### src/rtl/sap_pkg.sv
// Shared types and default sizes for the SAP-1 style core.
package sap_pkg;

  localparam int unsigned DefDataW = 8;
  localparam int unsigned DefAddrW = 4;

  typedef enum logic [3:0] {
    OpNop = 4'h0,
    OpLda = 4'h1,
    OpAdd = 4'h2,
    OpSub = 4'h3,
    OpSta = 4'h4,
    OpLdi = 4'h5,
    OpJmp = 4'h6,
    OpJc  = 4'h7,
    OpJz  = 4'h8,
    OpOut = 4'hE,
    OpHlt = 4'hF
  } opcode_e;

  typedef enum logic [2:0] {
    StT0 = 3'd0,
    StT1 = 3'd1,
    StT2 = 3'd2,
    StT3 = 3'd3,
    StT4 = 3'd4
  } step_e;

  // Bit positions of the one-hot bus source select.
  localparam int unsigned NumBusSrc = 5;
  localparam int unsigned SelPc     = 0;
  localparam int unsigned SelRam    = 1;
  localparam int unsigned SelOpnd   = 2;
  localparam int unsigned SelA      = 3;
  localparam int unsigned SelAlu    = 4;

endpackage

### src/rtl/sap_core_if.sv
// Control/program/status bundle between the SAP core and its host.
interface sap_core_if #(
  parameter int unsigned DATA_W = 8,
  parameter int unsigned ADDR_W = 4
);
  logic              step_en;
  logic              prog_mode;
  logic              prog_we;
  logic [ADDR_W-1:0] prog_addr;
  logic [DATA_W-1:0] prog_data;
  logic [DATA_W-1:0] out_data;
  logic              out_valid;
  logic              halted;
  logic              flag_c;
  logic              flag_z;
  logic [ADDR_W-1:0] pc_out;

  modport master (
    output step_en, prog_mode, prog_we, prog_addr, prog_data,
    input  out_data, out_valid, halted, flag_c, flag_z, pc_out
  );

  modport slave (
    input  step_en, prog_mode, prog_we, prog_addr, prog_data,
    output out_data, out_valid, halted, flag_c, flag_z, pc_out
  );
endinterface

### src/rtl/sap_ram.sv
// Program/data RAM: async read, sync write, write port owned by the host in prog mode.
module sap_ram #(
  parameter int unsigned DATA_W = 8,
  parameter int unsigned ADDR_W = 4
) (
  input  logic              clk_i,
  input  logic              prog_mode_i,
  input  logic              prog_we_i,
  input  logic [ADDR_W-1:0] prog_addr_i,
  input  logic [DATA_W-1:0] prog_data_i,
  input  logic              core_we_i,
  input  logic [ADDR_W-1:0] core_addr_i,
  input  logic [DATA_W-1:0] core_data_i,
  input  logic [ADDR_W-1:0] rd_addr_i,
  output logic [DATA_W-1:0] rd_data_o
);
  localparam int unsigned Depth = 1 << ADDR_W;

  logic [DATA_W-1:0] mem_q [Depth];
  logic              we;
  logic [ADDR_W-1:0] waddr;
  logic [DATA_W-1:0] wdata;

  always_comb begin
    we    = prog_mode_i ? prog_we_i   : core_we_i;
    waddr = prog_mode_i ? prog_addr_i : core_addr_i;
    wdata = prog_mode_i ? prog_data_i : core_data_i;
  end

  always_ff @(posedge clk_i) begin
    if (we) mem_q[waddr] <= wdata;
  end

  assign rd_data_o = mem_q[rd_addr_i];
endmodule

### src/rtl/sap_core.sv
// SAP-1 style accumulator core: 5-step microcode, one-hot bus mux, program port RAM.
module sap_core
  import sap_pkg::*;
#(
  parameter int unsigned DATA_W = DefDataW,
  parameter int unsigned ADDR_W = DefAddrW
) (
  input  logic     clk,
  input  logic     rst,
  sap_core_if.slave bus
);
  logic [ADDR_W-1:0] pc_q, mar_q;
  logic [DATA_W-1:0] a_q, b_q, ir_q, out_data_q;
  step_e             step_q, step_d;
  logic              flag_c_q, flag_z_q, halted_q, out_valid_q;

  logic [NumBusSrc-1:0] bus_sel;
  logic [DATA_W-1:0]    bus_val, ram_rd, pc_ext, opnd_ext;
  logic [DATA_W:0]      alu_res;
  logic                 alu_c, is_sub, advance;
  logic mar_ld, ir_ld, pc_inc, pc_ld, a_ld, b_ld, out_ld, flags_ld, ram_we, hlt_set;
  opcode_e              op;

  // Reset also gates advance so an interrupted STA never reaches the RAM.
  assign advance  = !rst && bus.step_en && !bus.prog_mode && !halted_q;
  assign op       = opcode_e'(ir_q[DATA_W-1 -: 4]);
  assign pc_ext   = {{(DATA_W-ADDR_W){1'b0}}, pc_q};
  assign opnd_ext = {{(DATA_W-ADDR_W){1'b0}}, ir_q[ADDR_W-1:0]};
  assign is_sub   = (op == OpSub);

  always_comb begin
    alu_res = is_sub ? ({1'b0, a_q} - {1'b0, b_q}) : ({1'b0, a_q} + {1'b0, b_q});
    alu_c   = is_sub ? ~alu_res[DATA_W] : alu_res[DATA_W];
  end

  assign bus_val = ({DATA_W{bus_sel[SelPc]}}   & pc_ext)
                 | ({DATA_W{bus_sel[SelRam]}}  & ram_rd)
                 | ({DATA_W{bus_sel[SelOpnd]}} & opnd_ext)
                 | ({DATA_W{bus_sel[SelA]}}    & a_q)
                 | ({DATA_W{bus_sel[SelAlu]}}  & alu_res[DATA_W-1:0]);

  always_comb begin
    bus_sel = '0;
    mar_ld = 1'b0; ir_ld = 1'b0; pc_inc = 1'b0; pc_ld = 1'b0; a_ld = 1'b0;
    b_ld = 1'b0; out_ld = 1'b0; flags_ld = 1'b0; ram_we = 1'b0; hlt_set = 1'b0;
    step_d = step_q;
    if (advance) begin
      step_d = (step_q == StT4) ? StT0 : step_e'(step_q + 3'd1);
      case (step_q)
        StT0: begin bus_sel[SelPc] = 1'b1; mar_ld = 1'b1; end
        StT1: begin bus_sel[SelRam] = 1'b1; ir_ld = 1'b1; pc_inc = 1'b1; end
        StT2: begin
          case (op)
            OpLda, OpAdd, OpSub, OpSta: begin bus_sel[SelOpnd] = 1'b1; mar_ld = 1'b1; end
            OpLdi: begin bus_sel[SelOpnd] = 1'b1; a_ld = 1'b1; end
            OpOut: begin bus_sel[SelA] = 1'b1; out_ld = 1'b1; end
            OpJmp: begin bus_sel[SelOpnd] = 1'b1; pc_ld = 1'b1; end
            OpJc:  begin bus_sel[SelOpnd] = flag_c_q; pc_ld = flag_c_q; end
            OpJz:  begin bus_sel[SelOpnd] = flag_z_q; pc_ld = flag_z_q; end
            OpHlt: hlt_set = 1'b1;
            default: ;
          endcase
        end
        StT3: begin
          case (op)
            OpLda: begin bus_sel[SelRam] = 1'b1; a_ld = 1'b1; end
            OpAdd, OpSub: begin bus_sel[SelRam] = 1'b1; b_ld = 1'b1; end
            OpSta: begin bus_sel[SelA] = 1'b1; ram_we = 1'b1; end
            default: ;
          endcase
        end
        StT4: begin
          if (op == OpAdd || op == OpSub) begin
            bus_sel[SelAlu] = 1'b1; a_ld = 1'b1; flags_ld = 1'b1;
          end
        end
        default: ;
      endcase
    end
  end

  always_ff @(posedge clk) begin
    if (rst) begin
      pc_q <= '0; mar_q <= '0; a_q <= '0; b_q <= '0; ir_q <= '0;
      step_q <= StT0; flag_c_q <= 1'b0; flag_z_q <= 1'b0; halted_q <= 1'b0;
      out_data_q <= '0; out_valid_q <= 1'b0;
    end else begin
      step_q      <= step_d;
      out_valid_q <= out_ld;
      if (mar_ld)   mar_q      <= bus_val[ADDR_W-1:0];
      if (ir_ld)    ir_q       <= bus_val;
      if (pc_ld)    pc_q       <= bus_val[ADDR_W-1:0];
      else if (pc_inc) pc_q    <= pc_q + ADDR_W'(1);
      if (a_ld)     a_q        <= bus_val;
      if (b_ld)     b_q        <= bus_val;
      if (out_ld)   out_data_q <= bus_val;
      if (hlt_set)  halted_q   <= 1'b1;
      if (flags_ld) begin
        flag_c_q <= alu_c;
        flag_z_q <= (alu_res[DATA_W-1:0] == '0);
      end
    end
  end

  sap_ram #(.DATA_W(DATA_W), .ADDR_W(ADDR_W)) u_ram (
    .clk_i       (clk),
    .prog_mode_i (bus.prog_mode),
    .prog_we_i   (bus.prog_we),
    .prog_addr_i (bus.prog_addr),
    .prog_data_i (bus.prog_data),
    .core_we_i   (ram_we),
    .core_addr_i (mar_q),
    .core_data_i (bus_val),
    .rd_addr_i   (mar_q),
    .rd_data_o   (ram_rd)
  );

  assign bus.out_data  = out_data_q;
  assign bus.out_valid = out_valid_q;
  assign bus.halted    = halted_q;
  assign bus.flag_c    = flag_c_q;
  assign bus.flag_z    = flag_z_q;
  assign bus.pc_out    = pc_q;
endmodule

### src/flat_wrapper.sv
// flat-port wrapper written by rule: the top's interface ports become plain ports
module sap_core_flat import sap_pkg::*;
#(
  parameter int unsigned DATA_W = DefDataW,
  parameter int unsigned ADDR_W = DefAddrW
)
  (clk, rst, bus_step_en, bus_prog_mode, bus_prog_we, bus_prog_addr, bus_prog_data, bus_out_data, bus_out_valid, bus_halted, bus_flag_c, bus_flag_z, bus_pc_out);
  sap_core_if #(.DATA_W(DATA_W), .ADDR_W(ADDR_W)) bus_i ();
  input  logic clk;
  input  logic rst;
  input wire logic [$bits(bus_i.step_en)-1:0] bus_step_en;
  input wire logic [$bits(bus_i.prog_mode)-1:0] bus_prog_mode;
  input wire logic [$bits(bus_i.prog_we)-1:0] bus_prog_we;
  input wire logic [$bits(bus_i.prog_addr)-1:0] bus_prog_addr;
  input wire logic [$bits(bus_i.prog_data)-1:0] bus_prog_data;
  output wire logic [$bits(bus_i.out_data)-1:0] bus_out_data;
  output wire logic [$bits(bus_i.out_valid)-1:0] bus_out_valid;
  output wire logic [$bits(bus_i.halted)-1:0] bus_halted;
  output wire logic [$bits(bus_i.flag_c)-1:0] bus_flag_c;
  output wire logic [$bits(bus_i.flag_z)-1:0] bus_flag_z;
  output wire logic [$bits(bus_i.pc_out)-1:0] bus_pc_out;
  assign bus_i.step_en = bus_step_en;
  assign bus_i.prog_mode = bus_prog_mode;
  assign bus_i.prog_we = bus_prog_we;
  assign bus_i.prog_addr = bus_prog_addr;
  assign bus_i.prog_data = bus_prog_data;
  assign bus_out_data = bus_i.out_data;
  assign bus_out_valid = bus_i.out_valid;
  assign bus_halted = bus_i.halted;
  assign bus_flag_c = bus_i.flag_c;
  assign bus_flag_z = bus_i.flag_z;
  assign bus_pc_out = bus_i.pc_out;
  sap_core #(.DATA_W(DATA_W), .ADDR_W(ADDR_W)) u_core (.clk(clk), .rst(rst), .bus(bus_i));
endmodule
### config.mk
export PLATFORM = ihp-sg13g2
export DESIGN_NAME = sap_core_flat
export DESIGN_NICKNAME = d
export VERILOG_FILES = /design/src/rtl/sap_pkg.sv /design/src/rtl/sap_core_if.sv /design/src/rtl/sap_ram.sv /design/src/rtl/sap_core.sv /design/src/flat_wrapper.sv
export SDC_FILE = /design/constraint.sdc
export NUM_CORES = 1
export LEC_CHECK = 0
export ABC_AREA = 1
export BUFFER_PORTS_ARGS = -buffer_cell sg13g2_buf_2
export CORE_AREA = 25 25 241 351
export CTS_BUF_LIST = sg13g2_buf_4 sg13g2_buf_8
export DETAILED_ROUTE_END_ITERATION = 8
export DIE_AREA = 0 0 266 376
export GPL_TIMING_DRIVEN = 0
export HOLD_SLACK_MARGIN = 0.02
export PLACE_DENSITY = 0.44
export SETUP_SLACK_MARGIN = 0.02
export SLEW_MARGIN = 20
export SYNTH_ARGS = -nofsm -noshare
export SYNTH_HDL_FRONTEND = slang
export SYNTH_SLANG_ARGS = --single-unit
### constraint.sdc
create_clock -name clk -period 2 [get_ports clk]
set_input_delay 0 -clock clk [delete_from_list [all_inputs] [get_ports clk]]
set_output_delay 0 -clock clk [all_outputs]
set_load 0.005 [all_outputs]
* After elaboration in Yosys (flattened, before gate mapping) *
Memory sizes are Yosys's and may differ from the RTL's. A register that Yosys moved wholly into a read port is not among the register bits.
Cells that the tools add are included.

cells by class
  div/mod/pow operators = 0
  mux-type cells = 46
  bitwise operators = 10
  multiply operators = 0
  reductions and logical operators = 14
  equal/unequal tests = 14
  shift-type cells = 0
  order comparisons = 0
  add/subtract/negate cells = 4

operators with widths
  operator                                              number
  bitwise OR 8 bit                                      4
  2-to-1 mux 1 bit                                      31
  AND 8 bit                                             3
  2-to-1 mux 4 bit                                      5
  AND 8 x 4 -> 8 bit                                    2
  equality test 4 x 3 -> 1 bit (second input constant)  4
  equality test 4 bit (second input constant)           3
  adder 8 x 8 -> 9 bit                                  1
  2-to-1 mux 9 bit                                      1
  one-hot mux 1 bit (3 select lines)                    3
  subtractor 8 x 8 -> 9 bit                             1
  equality test 4 x 2 -> 1 bit (second input constant)  2
  zero test 8 bit                                       1
  2-to-1 mux 8 bit                                      1
  equality test 3 x 2 -> 1 bit (second input constant)  2
  one-hot mux 1 bit (2 select lines)                    3
  OR reduction 6 bit                                    1
  2-to-1 mux 5 bit                                      1
  adder 4 x 1 -> 4 bit (second input constant)          1
  equality test 4 x 1 -> 1 bit (second input constant)  1
  OR reduction 4 bit                                    1
  adder 3 x 1 -> 3 bit (second input constant)          1
  equality test 3 x 1 -> 1 bit (second input constant)  1
  equality test 3 bit (second input constant)           1
  9 further kinds                                       13

word-level totals
  word-level logic and storage cells = 100
  input port bits = 17
  output and inout bits = 16
  memories kept = 1
  bits in registers = 47
  RAM bits = 128
  latch bits = 0
  ROM bits = 0

memory list
  memory              words  width  rd ports  clocked after memory_dff  write ports  line           text
  u_core.u_ram.mem_q  16     8      1         1                         1            sap_ram.sv:19  logic [DATA_W-1:0] mem_q [Depth];

* Logic depth before layout (Yosys ltp) *
Gate-level depths: netlist of run 1.

  depth after elaboration = 12
  gate-level depth with buffers = 26
  depth with buffers taken out = 22

* Cells and area by module *
A second synthesis of run 1 with hierarchy kept.

unflattened totals
  cells, all modules = 1,287
  area total of the unflattened synthesis = 18,180.1 µm²

modules (own cells, without submodules)
  module    cells each  area each (µm²)  times used
  sap_ram   938         13,179.8         1
  sap_core  349         5,000.3          1

* Worst setup path before layout of run 1 *
Ideal clock, no wire load.

  kind = register to register
  start point = register u_core.ir_q[4]
  end point = memory u_core.u_ram.mem_q[7][7]
  slack = 223 ps
  path buffers = 4
  setup time = 119 ps
  stages on the path, launching flop included = 26
  arrival time = 1,658 ps
  path through = dfrbpq_1 -> buf_8 -> nand2_2 -> inv_4 -> nand2_2 -> buf_8 -> nand2_1 -> nand2_2 -> nand3_1 -> a21oi_2 -> o21ai_1 -> nand2_2 -> nand2_2 -> nand2_2 -> nand2_2 -> nand2_2 -> nand2_2 -> nand2_2 -> nand2_2 -> nand2_2 -> nand3_1 -> nand3_1 -> buf_8 -> buf_16 -> nand2_1 -> nand2_2

between the ends
  longest elaborated chain between the ends = 11
  elaborated cells between the ends (all ways) = 37
  those cells by class = eq/ne (9); mux (17); bitwise (8); reduce/logical (3)

RTL lines
  what                                                  line                            text
  start, declared                                       sap_core.sv:13                  logic [DATA_W-1:0] a_q, b_q, ir_q, out_data_q;
  start signal, assigned                                sap_core.sv:91                  if (ir_ld) ir_q <= bus_val;
  equality test 4 x 1 -> 1 bit (tied with other cells)  sap_core.sv:53, sap_core.sv:65
  OR reduction 3 bit (no line)                          --
  2-to-1 mux 1 bit                                      sap_core.sv:65                  case (op)
  one-hot mux 1 bit (2 select lines)                    sap_core.sv:49                  case (step_q)
  2-to-1 mux 5 bit                                      sap_core.sv:47                  if (advance) begin
  AND 8 bit                                             sap_core.sv:37                  | ({DATA_W{bus_sel[SelRam]}} & ram_rd)
  bitwise OR 8 bit                                      sap_core.sv:37
  bitwise OR 8 bit                                      sap_core.sv:38                  | ({DATA_W{bus_sel[SelOpnd]}} & opnd_ext)
  bitwise OR 8 bit                                      sap_core.sv:39                  | ({DATA_W{bus_sel[SelA]}} & a_q)
  bitwise OR 8 bit                                      sap_core.sv:40                  | ({DATA_W{bus_sel[SelAlu]}} & alu_res[DATA_W-1:0]);
  2-to-1 mux 8 bit                                      sap_ram.sv:27                   wdata = prog_mode_i ? prog_data_i : core_data_i;
  end, declared                                         sap_ram.sv:19

Several ways; a longest one is shown, not always the timed one.

* Worst setup path in the final report of run 1 *
  start point = input rst
  end point = memory u_core.u_ram.mem_q[13][1]

between the ends
  longest elaborated chain between the ends = 11
  elaborated cells between the ends (all ways) = 19
  those cells by class = mux (6); bitwise (9); reduce/logical (4)

RTL lines
  what                                             line                            text
  start, declared                                  flat_wrapper.sv:10              input logic rst;
  zero test 1 bit *                                sap_core.sv:25                  assign advance = !rst && bus.step_en && !bus.prog_mode && !halted_q;
  logical AND 1 bit * (3 in series)                sap_core.sv:25
  2-to-1 mux 5 bit                                 sap_core.sv:47
  AND 8 x 4 -> 8 bit or AND 8 bit (tied branches)  sap_core.sv:36, sap_core.sv:37
  bitwise OR 8 bit                                 sap_core.sv:37
  bitwise OR 8 bit                                 sap_core.sv:38
  bitwise OR 8 bit                                 sap_core.sv:39
  bitwise OR 8 bit                                 sap_core.sv:40
  2-to-1 mux 8 bit                                 sap_ram.sv:27

Mark *: on every way between the ends. The rest lies on a longest branch, timed or not.

==> results.toml, run 1 <==
[detailed_routing]
firstDrtPassIters = 5
wl_metal2_microns = 29000
finalWirelength_microns = 50400
drtAntennaViolNets = 0
vias = 8821
post-route-drc-count = 0
drt_iter0_drc = 668
wl_metal3_microns = 17800
wl_per_cell_microns = 33.0
viasPerCell = 5.78
top_layer = "Metal4"
dr_wl_metal4_microns = 3570

[sta]
worst_hold_slack_ns = 0.0630
period_share = 1.08
setup_viol = 113
setup_slack_ns = -0.160
clock.fmax_mhz = 463
max-slew-margin-rel = 0.843
fanout_violations = 1
slew_viol_final = 0
hold_viol_final = 0
rsz0062_at_grt = "true"
worst_pin_slew_ns = 0.395
layout_min_cycle_time_ns = 2.16
clock-skew-final_ns = 0.0134

[logic_synthesis]
synth.yosys.seq_area_share = 0.508
synth_cells = 1071
synth_compound_area_frac = 0.169
syn_area_sq_mm = 0.0172
yosysWarnings = 1
synthTopCellsByArea = "dfrbpq_1 51%, o21ai_1 8.8%, a21oi_1 6.3%"
yosysUniqueCellTypes = 36
avgSynthCellArea_sq_um = 16.1
synth_comb_area_leader = "compound AO/OA/AOI/OAI gates"
synth_area_leader_cell = "dfrbpq_1"
synthXorXnorAreaFrac = 0.0168
synth_top_area_share = 0.508
synth_mux_area_frac = 0.0505
synth-simple-area-share = 0.157
ys_seq_elements = 179

[grt]
antenna_found_initial = 0
grt_usage = 0.0666
grt_pass1_vias = 8705
grt_pass1_wl_microns = 71000
overflow = 0
grt_max_degree = 17

[floorplan]
rows = 85
num_tap_cells = 0
dieArea_sq_mm = 0.100
initial_utilization = 0.249
die_x_microns = 266
coreArea_sq_mm = 0.0692
io_pins = 33
die_h_microns = 376

[worst_setup_path]
crit_fanout = 8
worstPathRequired_ns = 2.20
start_kind = "input pin"
critPathCaptureType = "flop"
crit_type = "in2reg"
critPathArrivalTime_ns = 2.36
crit_start = "rst"

[outcome]
outcome = "finished with violations"
violations = "max-fanout violations, negative setup slack"

[cells_and_area]
fin_nets = 1532
post-route-util = 0.347
seq_area_sq_mm = 0.00878
nFillCells = 4529
final_layout_size_suffix_gt1_frac = 0.269
area_growth_pct = 39.2
multi_input_area_sq_mm = 0.00720
diodes = 0

[clocking]
clkSlewWorstSetupHoldPaths_ns = 0.03
tritoncts = "built"
clk_latency_ns = 0.32
cts.sinks = 179
h-tree-depth = 5
cts_root_buf = "buf_8"
cts_buffer_depth = 3
cts_buffers = 49

[power]
totalPowerFinal_uw = 9990
power.density_cell_area_mw_per_mm2 = 416
peakVddDrop_mv = 7.05
power.leakage_uw = 2.99

[placed_design]
hpwl_microns = 38700
globalplace.congestion = 0.470
pre_cts_slack_ns = -1.27
port_buffers = 30

[hold_path]
min-delay-start = "bus_prog_data[6]"
hold_class = "in2reg"

[job]
cap_violations = 0
-- sequential cells by signal, indices dropped and copies added (netlist names), named ones only --
name                  count
u_core.a_q                8
u_core.b_q                8
u_core.bus.flag_c         1
u_core.bus.flag_z         1
u_core.bus.halted         1
u_core.bus.out_data       8
u_core.bus.out_valid      1
u_core.bus.pc_out         4
u_core.ir_q               8
u_core.mar_q              4
u_core.step_q             3
u_core.u_ram.mem_q      128
-- cells in the mapped netlist --
library cell	count
mux2_1	48
nand4_1	6
a22oi_1	3
a21o_1	5
nor4_1	2
a21oi_1	119
a221oi_1	2
dfrbpq_1	179
nor4_2	1
nor2b_2	2
xor2_1	12
buf_2	21
inv_1	109
buf_1	32
inv_4	5
buf_8	16
nor2_2	4
buf_4	10
and3_1	1
nand2b_1	23
inv_2	2
nor2b_1	16
tiehi	1
buf_16	2
nand2_1	120
nand3b_1	1
and4_1	1
nand3_1	60
o21ai_1	167
nor2_1	40
nand2_2	28
and2_1	4
nor3_2	2
nor3_1	6
xnor2_1	8
a21oi_2	13
-- path summary, 6_finish.rpt --
check,endpoint,slack (ns),cells past startpoint
setup / recovery,u_core.u_ram.mem_q[13][1],-0.16,24
hold / removal,u_core.u_ram.mem_q[13][6],0.06,4
setup reg to reg,u_core.u_ram.mem_q[12][7],-0.16,19
hold reg to reg,u_core.u_ram.mem_q[4][7],0.29,2
-- power breakdown --
group,internal (uW),switching [uW]
combinational,583,660
clock,1810,1130
sequential,5640,155
-- cells in the final DEF, fill, tap and decap left out, types with 8 or more instances in the layout --
cell type  count
nor2b_2       12
buf_8        101
o21ai_1      167
tiehi        179
buf_16        38
xnor2_1        8
a21oi_2       30
nor2_1        38
inv_1        111
buf_4         30
nand2b_1      23
nand2_1       50
nand2_2       98
a21oi_1      102
buf_2         64
inv_4          9
buf_1        110
inv_2          8
nand3_1       60
dfrbpq_1     173
mux2_1        48
xor2_1        12
-- cell families (layout without fill, tap and decap cells) --
logic type | count (synthesis) | after routing
xor+xnor | 20 | 20
compound gates | 309 | 309
other cells | 1 | 179
buf+inv | 197 | 474
flops | 179 | 179
mux | 48 | 48
simple gates | 317 | 317
-- area by class of cell --
type / count / share of cell area
clock buffer: 49 / 0.0481
clock inverter: 13 / 0.00295
inverter: 116 / 0.0295
multi-input combinational: 694 / 0.300
sequential: 179 / 0.366
timing repair buffer: 219 / 0.138
tie: 179 / 0.0541
buffer: 77 / 0.0615
-- stage by stage --
step	TNS (ns)	instances	instance area [sq um]
floorplan	0	1249	18500
global placement	-39.94	1279	18800
detailed placement	-124.81	1339	19200
CTS	-11.41	1482	22500
global route	-31.59	1526	24000
finish	-11.95	1526	24000
-- repair_timing --
item                                   4_1_cts  5_1_grt
pin swaps                                   41       35
setup endpoints to repair                  172      174
hold buffers                                 2        1
gates resized for setup                    203      177
endpoints found under the hold margin       12       10
setup buffers                               96       56
-- metal layers --
| metal | up-vias | track usage |
|---|---|---|
| Metal1 | 4423 | - |
| Metal2 | 4100 | 0.184 |
| Metal3 | 298 | 0.0850 |
| Metal4 | 0 | 0.00738 |
| Metal5 | - | 0 |
-- critical path, cell delays in order --
cell and delay [ns]:
buf_8 0.06, dlygate4sd3_1 0.46, inv_4 0.08, nand4_1 0.15, buf_4 0.11, nor2_2 0.08
inv_4 0.05, nor2_2 0.07, nand3_1 0.12, buf_1 0.10, nor3_2 0.09, buf_8 0.10
buf_16 0.07, inv_8 0.02, nand2_2 0.06, buf_1 0.09, nand2_2 0.04, nand4_1 0.05
nor2_2 0.06, o21ai_1 0.11, buf_8 0.15, buf_16 0.08, buf_16 0.07, mux2_1 0.09
No activity file was read; power rests on OpenSTA's default activity.
==> run 2: changes to the inputs <==
Settings changed: CORE_AREA 25 25 241 351 to 25 25 247 360, DIE_AREA 0 0 266 376 to 0 0 272 385, SLEW_MARGIN 20 to 10, SYNTH_HIERARCHICAL from default to 1.
==> run 2 against run 1 <==
  * Critical path depth fell by 1
  * Sequential share of layout area shrank 1.2 points
  * Routed wire length up 18%
  * Register-to-register slack better by 0.04 ns
  * Synthesized area is 5.4% higher
  * Critical endpoint is now u_core/u_ram/mem_q[0][7]
  * Via count is 17% higher
  * Fmax grew 1.7%
  * Largest power group unchanged
  * The run still ends with max-fanout violations, negative setup slack unresolved
  * Global-route usage up 0.86 points
  * Sequential cell count decreased by 4
  * Hold slack improved by 0.063 ns
  * Final area rose by 1.2%
==> results.toml, run 2 <==
[logic_synthesis]
synth_cells = 1287
yosysWarnings = 5
synth.yosys.seq_area_share = 0.472
synth_top_area_share = 0.472
synth.most_common_cell = "nand2_1"
syn_area_sq_mm = 0.0182
synth_ff_type = "dfrbpq_1"
synth_area_leader_cell = "dfrbpq_1"
yosysUniqueCellTypes = 34
synthTopCellsByArea = "dfrbpq_1 47%, nand2_1 16%, nand3_1 11%"
ys_top_cells_by_count = "392 x nand2_1, 223 x nand3_1, 175 x dfrbpq_1"
avgSynthCellArea_sq_um = 14.1
ys_seq_elements = 175

[detailed_routing]
drtAntennaViolNets = 0
viasPerCell = 5.94
wl_per_cell_microns = 34.2
finalWirelength_microns = 59300
vias = 10299
drt_iter0_drc = 832
firstDrtPassIters = 5
post-route-drc-count = 0

[floorplan]
die_h_microns = 385
coreArea_sq_mm = 0.0736
num_tap_cells = 0
die_x_microns = 272
io_pins = 33
initial_utilization = 0.247
dieArea_sq_mm = 0.105
rows = 88

[clocking]
cts_root_buf = "buf_8"
clk_latency_ns = 0.32
h-tree-depth = 5
clkSlewWorstSetupHoldPaths_ns = 0.03
cts.sinks = 175
cts_buffer_depth = 3
cts_buffers = 49
tritoncts = "built"

[sta]
setup_viol = 42
clock.fmax_mhz = 471
slew_viol_final = 0
hold_viol_final = 0
setup_slack_ns = -0.125
worst_pin_slew_ns = 0.395
fanout_violations = 1
period_share = 1.06
clock-skew-final_ns = 0.00718
rsz0062_at_grt = "true"
layout_min_cycle_time_ns = 2.12
max-slew-margin-rel = 0.842

[worst_setup_path]
start_kind = "flop"
crit_top_cell = "nand2_2"
crit_chain = "nand2_2 > inv_4 > nand2_2 > buf_8 > nand3_1 > nand3_1 > a21oi_2 > o21ai_1 > nand2_1 > nand2_2 > nand2_2 > nand2_2 > nand2_2 > nand2_2 > nand2_2 > nand3_1 > nand3_1 > nand2_2 > mux2_2 > buf_1 > buf_8 > nand3_1 > nand2_1"
crit_type = "reg2reg"
critPathSlowestCell = "dfrbpq_2"
critPathCaptureType = "flop"
rr_startpoint = "u_core/ir_q[5]"
worstPathRequired_ns = 2.20
critPathArrivalTime_ns = 2.32
crit_fanout = 7
critPathBufInv = 4
cpPeakStageDelay_ns = 0.20
crit_start = "u_core/ir_q[5]"
cpLargestDelayFamily = "simple AND/OR/NAND/NOR gates"

[cells_and_area]
largest_reg_flops = 128
top_register = "u_core/u_ram/mem_q"
nFillCells = 4979
final_layout_size_suffix_gt1_frac = 0.193
diodes = 0
layout_commonest_cell = "nand2_1"
layout_common_cells = "371 x nand2_1, 223 x nand3_1, 175 x tiehi"
area_growth_pct = 33.7
post-route-util = 0.330
fin_nets = 1739

[grt]
grt_usage = 0.0753
antenna_found_initial = 0
grt_pass1_vias = 9950
grt_max_degree = 17
overflow = 0
grt_pass1_wl_microns = 83100

[placed_design]
port_buffers = 32
globalplace.congestion = 0.475
pre_cts_slack_ns = -1.66
hpwl_microns = 46400

[power]
power.density_cell_area_mw_per_mm2 = 386
power.leakage_uw = 3.20
peakVddDrop_mv = 11.7

[hold_path]
hold_class = "in2reg"
min-delay-start = "bus_prog_data[2]"

[outcome]
violations = "max-fanout violations, negative setup slack"
outcome = "finished with violations"

[job]
cap_violations = 0
-- run 2: metrics by stage --
step                      setup TNS, ns  instance area [sq um]  hold WS (ns)  cells  total power (uW)
after global placement           -73.15                  19700         0.230   1492              6190
after CTS                         -2.37                  23900        0.0813   1723              9390
after detailed placement        -160.64                  20300         0.227   1571              6260
after floorplan                       0                  19400         0.152   1460              5920
final                             -2.83                  24300         0.126   1735              9390
after global routing             -14.86                  24300        0.0986   1735              9730
-- run 2: area by class of cell --
type / instances / area (sq um) / share of cell area
Sequential cell: 175 / 8590 / 0.353
Multi-Input combinational cell: 940 / 8220 / 0.338
Timing Repair Buffer: 221 / 3110 / 0.128
Buffer: 75 / 1360 / 0.0561
Tie cell: 175 / 1270 / 0.0523
Clock buffer: 49 / 1160 / 0.0475
Inverter: 85 / 521 / 0.0214
Clock inverter: 15 / 81.6 / 0.00336
-- run 2: tightest hold or removal path: stages --
cell and delay [ns]:
buf_2 0.06, mux2_2 0.16, buf_8 0.10, nand3_1 0.04
nand2_1 0.04
-- run 2: kinds of logic after synthesis --
| kind of cell | count (synthesis) | synth area share |
|---|---|---|
| AOI/OAI and AO/OA | 115 | 0.0598 |
| muxes | 8 | 0.00878 |
| buffers and inverters | 170 | 0.0829 |
| other | 2 | 0.000798 |
| DFF | 175 | 0.472 |
| xor gates and xnor gates | 20 | 0.0160 |
| and+or+nand+nor | 797 | 0.360 |
-- run 2: worst paths after layout --
check | end | slack (ns) | depth (start not counted)
setup / recovery | u_core/u_ram/mem_q[0][7] | -0.12 | 23
hold / removal | u_core/u_ram/mem_q[1][2] | 0.13 | 5
setup reg to reg | u_core/u_ram/mem_q[0][7] | -0.12 | 23
hold reg to reg | u_core/u_ram/mem_q[7][7] | 0.29 | 2
-- run 2: timing repair --
action	in CTS	in global routing
hold buffers	3	0
pin swaps	115	93
setup buffers	103	36
endpoints found under the setup margin	168	167
gates resized for setup	248	64
endpoints found under the hold margin	3	0
-- run 2: power by group --
part / internal (uW) / total (uW) / switching, uW
Combinational: 508 / 1110 / 606
Sequential: 5230 / 5350 / 119
Clock: 1820 / 2920 / 1100
Total: 7560 / 9390 / 1830
-- run 2: per-layer routing --
layer	vias up	wire [microns]	track usage
Metal5	-	54	0
Metal4	8	6690	0.0177
Metal3	481	19000	0.0878
Metal2	4790	33600	0.210
Metal1	5020	-	-
==> run 3: changes to the inputs <==
==> constraint.sdc (replaced) <==
create_clock -name clk -period 2 [get_ports clk]
set_input_delay 0.1 -clock clk [delete_from_list [all_inputs] [get_ports clk]]
set_output_delay 0.1 -clock clk [all_outputs]
set_load 0.005 [all_outputs]
==> run 3 against run 2 <==
  * The run still ends with max-fanout violations, negative setup slack unresolved
  * Utilization grew 0.16 points
  * First-iteration DRC count grew 5.0%
  * Final area grew 0.47%
  * Global-route usage is essentially flat
  * Count of clock-buffer cells in the layout is the same
  * Sequential cell count is the same
  * Combinational power is essentially flat
  * Final cell count is essentially flat
  * Critical path type unchanged
  * Highest routed layer unchanged
==> results.toml, run 3 (synthesis results as in run 2) <==
[power]
power.density_cell_area_mw_per_mm2 = 385
peakVddDrop_mv = 11.7
power.leakage_uw = 3.20

[cells_and_area]
diodes = 0
layout_commonest_cell = "nand2_1"
area_growth_pct = 34.3
nFillCells = 4974
fin_nets = 1738
final_layout_size_suffix_gt1_frac = 0.198
layout_common_cells = "371 x nand2_1, 223 x nand3_1, 175 x tiehi"
top_register = "u_core/u_ram/mem_q"
largest_reg_flops = 128
post-route-util = 0.332

[detailed_routing]
post-route-drc-count = 0
drt_iter0_drc = 874
wl_metal2_microns = 34200
firstDrtPassIters = 5
vias = 10426
dr_wl_metal4_microns = 6110
wl_per_cell_microns = 34.3
finalWirelength_microns = 59500
drtAntennaViolNets = 0
viasPerCell = 6.01
wl_metal3_microns = 19100
top_layer = "Metal5"

[grt]
grt_usage = 0.0752
grt_max_degree = 17
overflow = 0
grt_pass1_wl_microns = 83000
grt_pass1_vias = 9928
antenna_found_initial = 0

[floorplan]
dieArea_sq_mm = 0.105
coreArea_sq_mm = 0.0736
die_x_microns = 272
initial_utilization = 0.247
rows = 88
num_tap_cells = 0
io_pins = 33
die_h_microns = 385

[clocking]
cts.sinks = 175
cts_buffer_depth = 3
tritoncts = "built"
clkSlewWorstSetupHoldPaths_ns = 0.03
clk_latency_ns = 0.32
h-tree-depth = 5
cts_root_buf = "buf_8"
cts_buffers = 49

[hold_path]
whs_path_depth = 5
hold_class = "in2reg"

[placed_design]
port_buffers = 32
globalplace.congestion = 0.475
hpwl_microns = 46400
pre_cts_slack_ns = -1.66

[sta]
layout_min_cycle_time_ns = 2.13
slew_viol_final = 0
period_share = 1.07
hold_viol_final = 0
fin_tns_setup_ns = -2.95
fanout_violations = 1
setup_viol = 45
clock-skew-final_ns = 0.00679
clock.fmax_mhz = 469
worst_pin_slew_ns = 0.373
max-slew-margin-rel = 0.851
setup_slack_ns = -0.133
rsz0062_at_grt = "true"

[worst_setup_path]
critPathArrivalTime_ns = 2.33
cp.depth = 23
critPathCapture = "u_core/u_ram/mem_q[0][7]"
worstPathRequired_ns = 2.20
reg2regPathDepth = 23
critPathCaptureType = "flop"
crit_top_cell = "nand2_2"
cpLargestDelayFamily = "simple AND/OR/NAND/NOR gates"
regToRegSetupSlack_ns = -0.13
reg2reg_to = "u_core/u_ram/mem_q[0][7]"
cpPeakStageDelay_ns = 0.20
start_kind = "flop"
rr_startpoint = "u_core/ir_q[5]"
crit_chain = "nand2_2 > inv_4 > nand2_2 > buf_8 > nand3_1 > nand3_1 > a21oi_2 > o21ai_1 > nand2_1 > nand2_2 > nand2_2 > nand2_2 > nand2_2 > nand2_2 > nand2_2 > nand3_1 > nand3_1 > nand2_2 > mux2_2 > buf_1 > buf_8 > nand3_1 > nand2_1"
crit_fanout = 7
critPathBufInv = 4
crit_type = "reg2reg"
crit_start = "u_core/ir_q[5]"
critPathSlowestCell = "dfrbpq_2"

[outcome]
violations = "max-fanout violations, negative setup slack"
outcome = "finished with violations"

[job]
cap_violations = 0
[run 3: changes by cell type in the layout (fill, tap and decap cells not counted), moves of 2 or more]
cell,delta
dlygate4sd3_1,-2
buf_8,+5
nor2_1,-3
buf_4,-4
buf_1,-4
nor2_2,+3
buf_2,+3
[run 3: cell type report]
type / instances / area (sq um) / share of cell area
clock buffer: 49 / 1160 / 0.0473
multi-input combinational: 940 / 8240 / 0.338
timing repair buffer: 220 / 3160 / 0.129
clock inverter: 15 / 81.6 / 0.00334
inverter: 85 / 541 / 0.0221
sequential: 175 / 8590 / 0.352
buffer: 75 / 1380 / 0.0565
tie: 175 / 1270 / 0.0520
[run 3: how the worst min path moves through the flow]
stage,startpoint,endpoint
2_1_floorplan,rst,u_core/bus.flag_c
3_3_place_gp,u_core/u_ram/mem_q[8][5],u_core/u_ram/mem_q[8][5]
3_5_place_dp,u_core/u_ram/mem_q[10][5],u_core/u_ram/mem_q[10][5]
4_1_cts,bus_step_en,u_core/step_q[1]
5_1_grt,bus_step_en,u_core/step_q[1]
6_report,bus_step_en,u_core/step_q[1]
[run 3: tightest hold or removal path: stages]
cell and delay [ns]:
buf_2 0.06, and3_2 0.10, inv_4 0.04, buf_1 0.08, a21oi_1 0.06
[run 3: through the flow]
step | total power (uW) | area, sq um | instances | hold WS (ns)
floorplan | 5920 | 19400 | 1460 | 0.252
global placement | 6190 | 19700 | 1492 | 0.273
detailed placement | 6260 | 20300 | 1571 | 0.277
CTS | 9390 | 23800 | 1721 | 0.0516
global route | 9740 | 24400 | 1734 | 0.118
finish | 9400 | 24400 | 1734 | 0.153
[run 3: layer usage]
| layer | track usage | up-vias |
|---|---|---|
| Metal1 | - | 5021 |
| Metal2 | 0.211 | 4910 |
| Metal3 | 0.0878 | 493 |
| Metal4 | 0.0158 | 2 |
| Metal5 | 0 | - |
[run 3: timing repair]
| action | in CTS | in global routing |
|---|---|---|
| pin swaps | 115 | 96 |
| hold buffers | 1 | 0 |
| resized for setup | 248 | 85 |
| endpoints found under the setup margin | 168 | 167 |
| hold endpoints to repair | 2 | 0 |
| setup buffers | 103 | 39 |
[run 3: report_power, final]
| part | internal [uW] | switching, uW | total (uW) |
|---|---|---|---|
| registers | 5230 | 119 | 5350 |
| clock network | 1820 | 1100 | 2920 |
| logic | 514 | 610 | 1120 |
| total | 7560 | 1830 | 9400 |
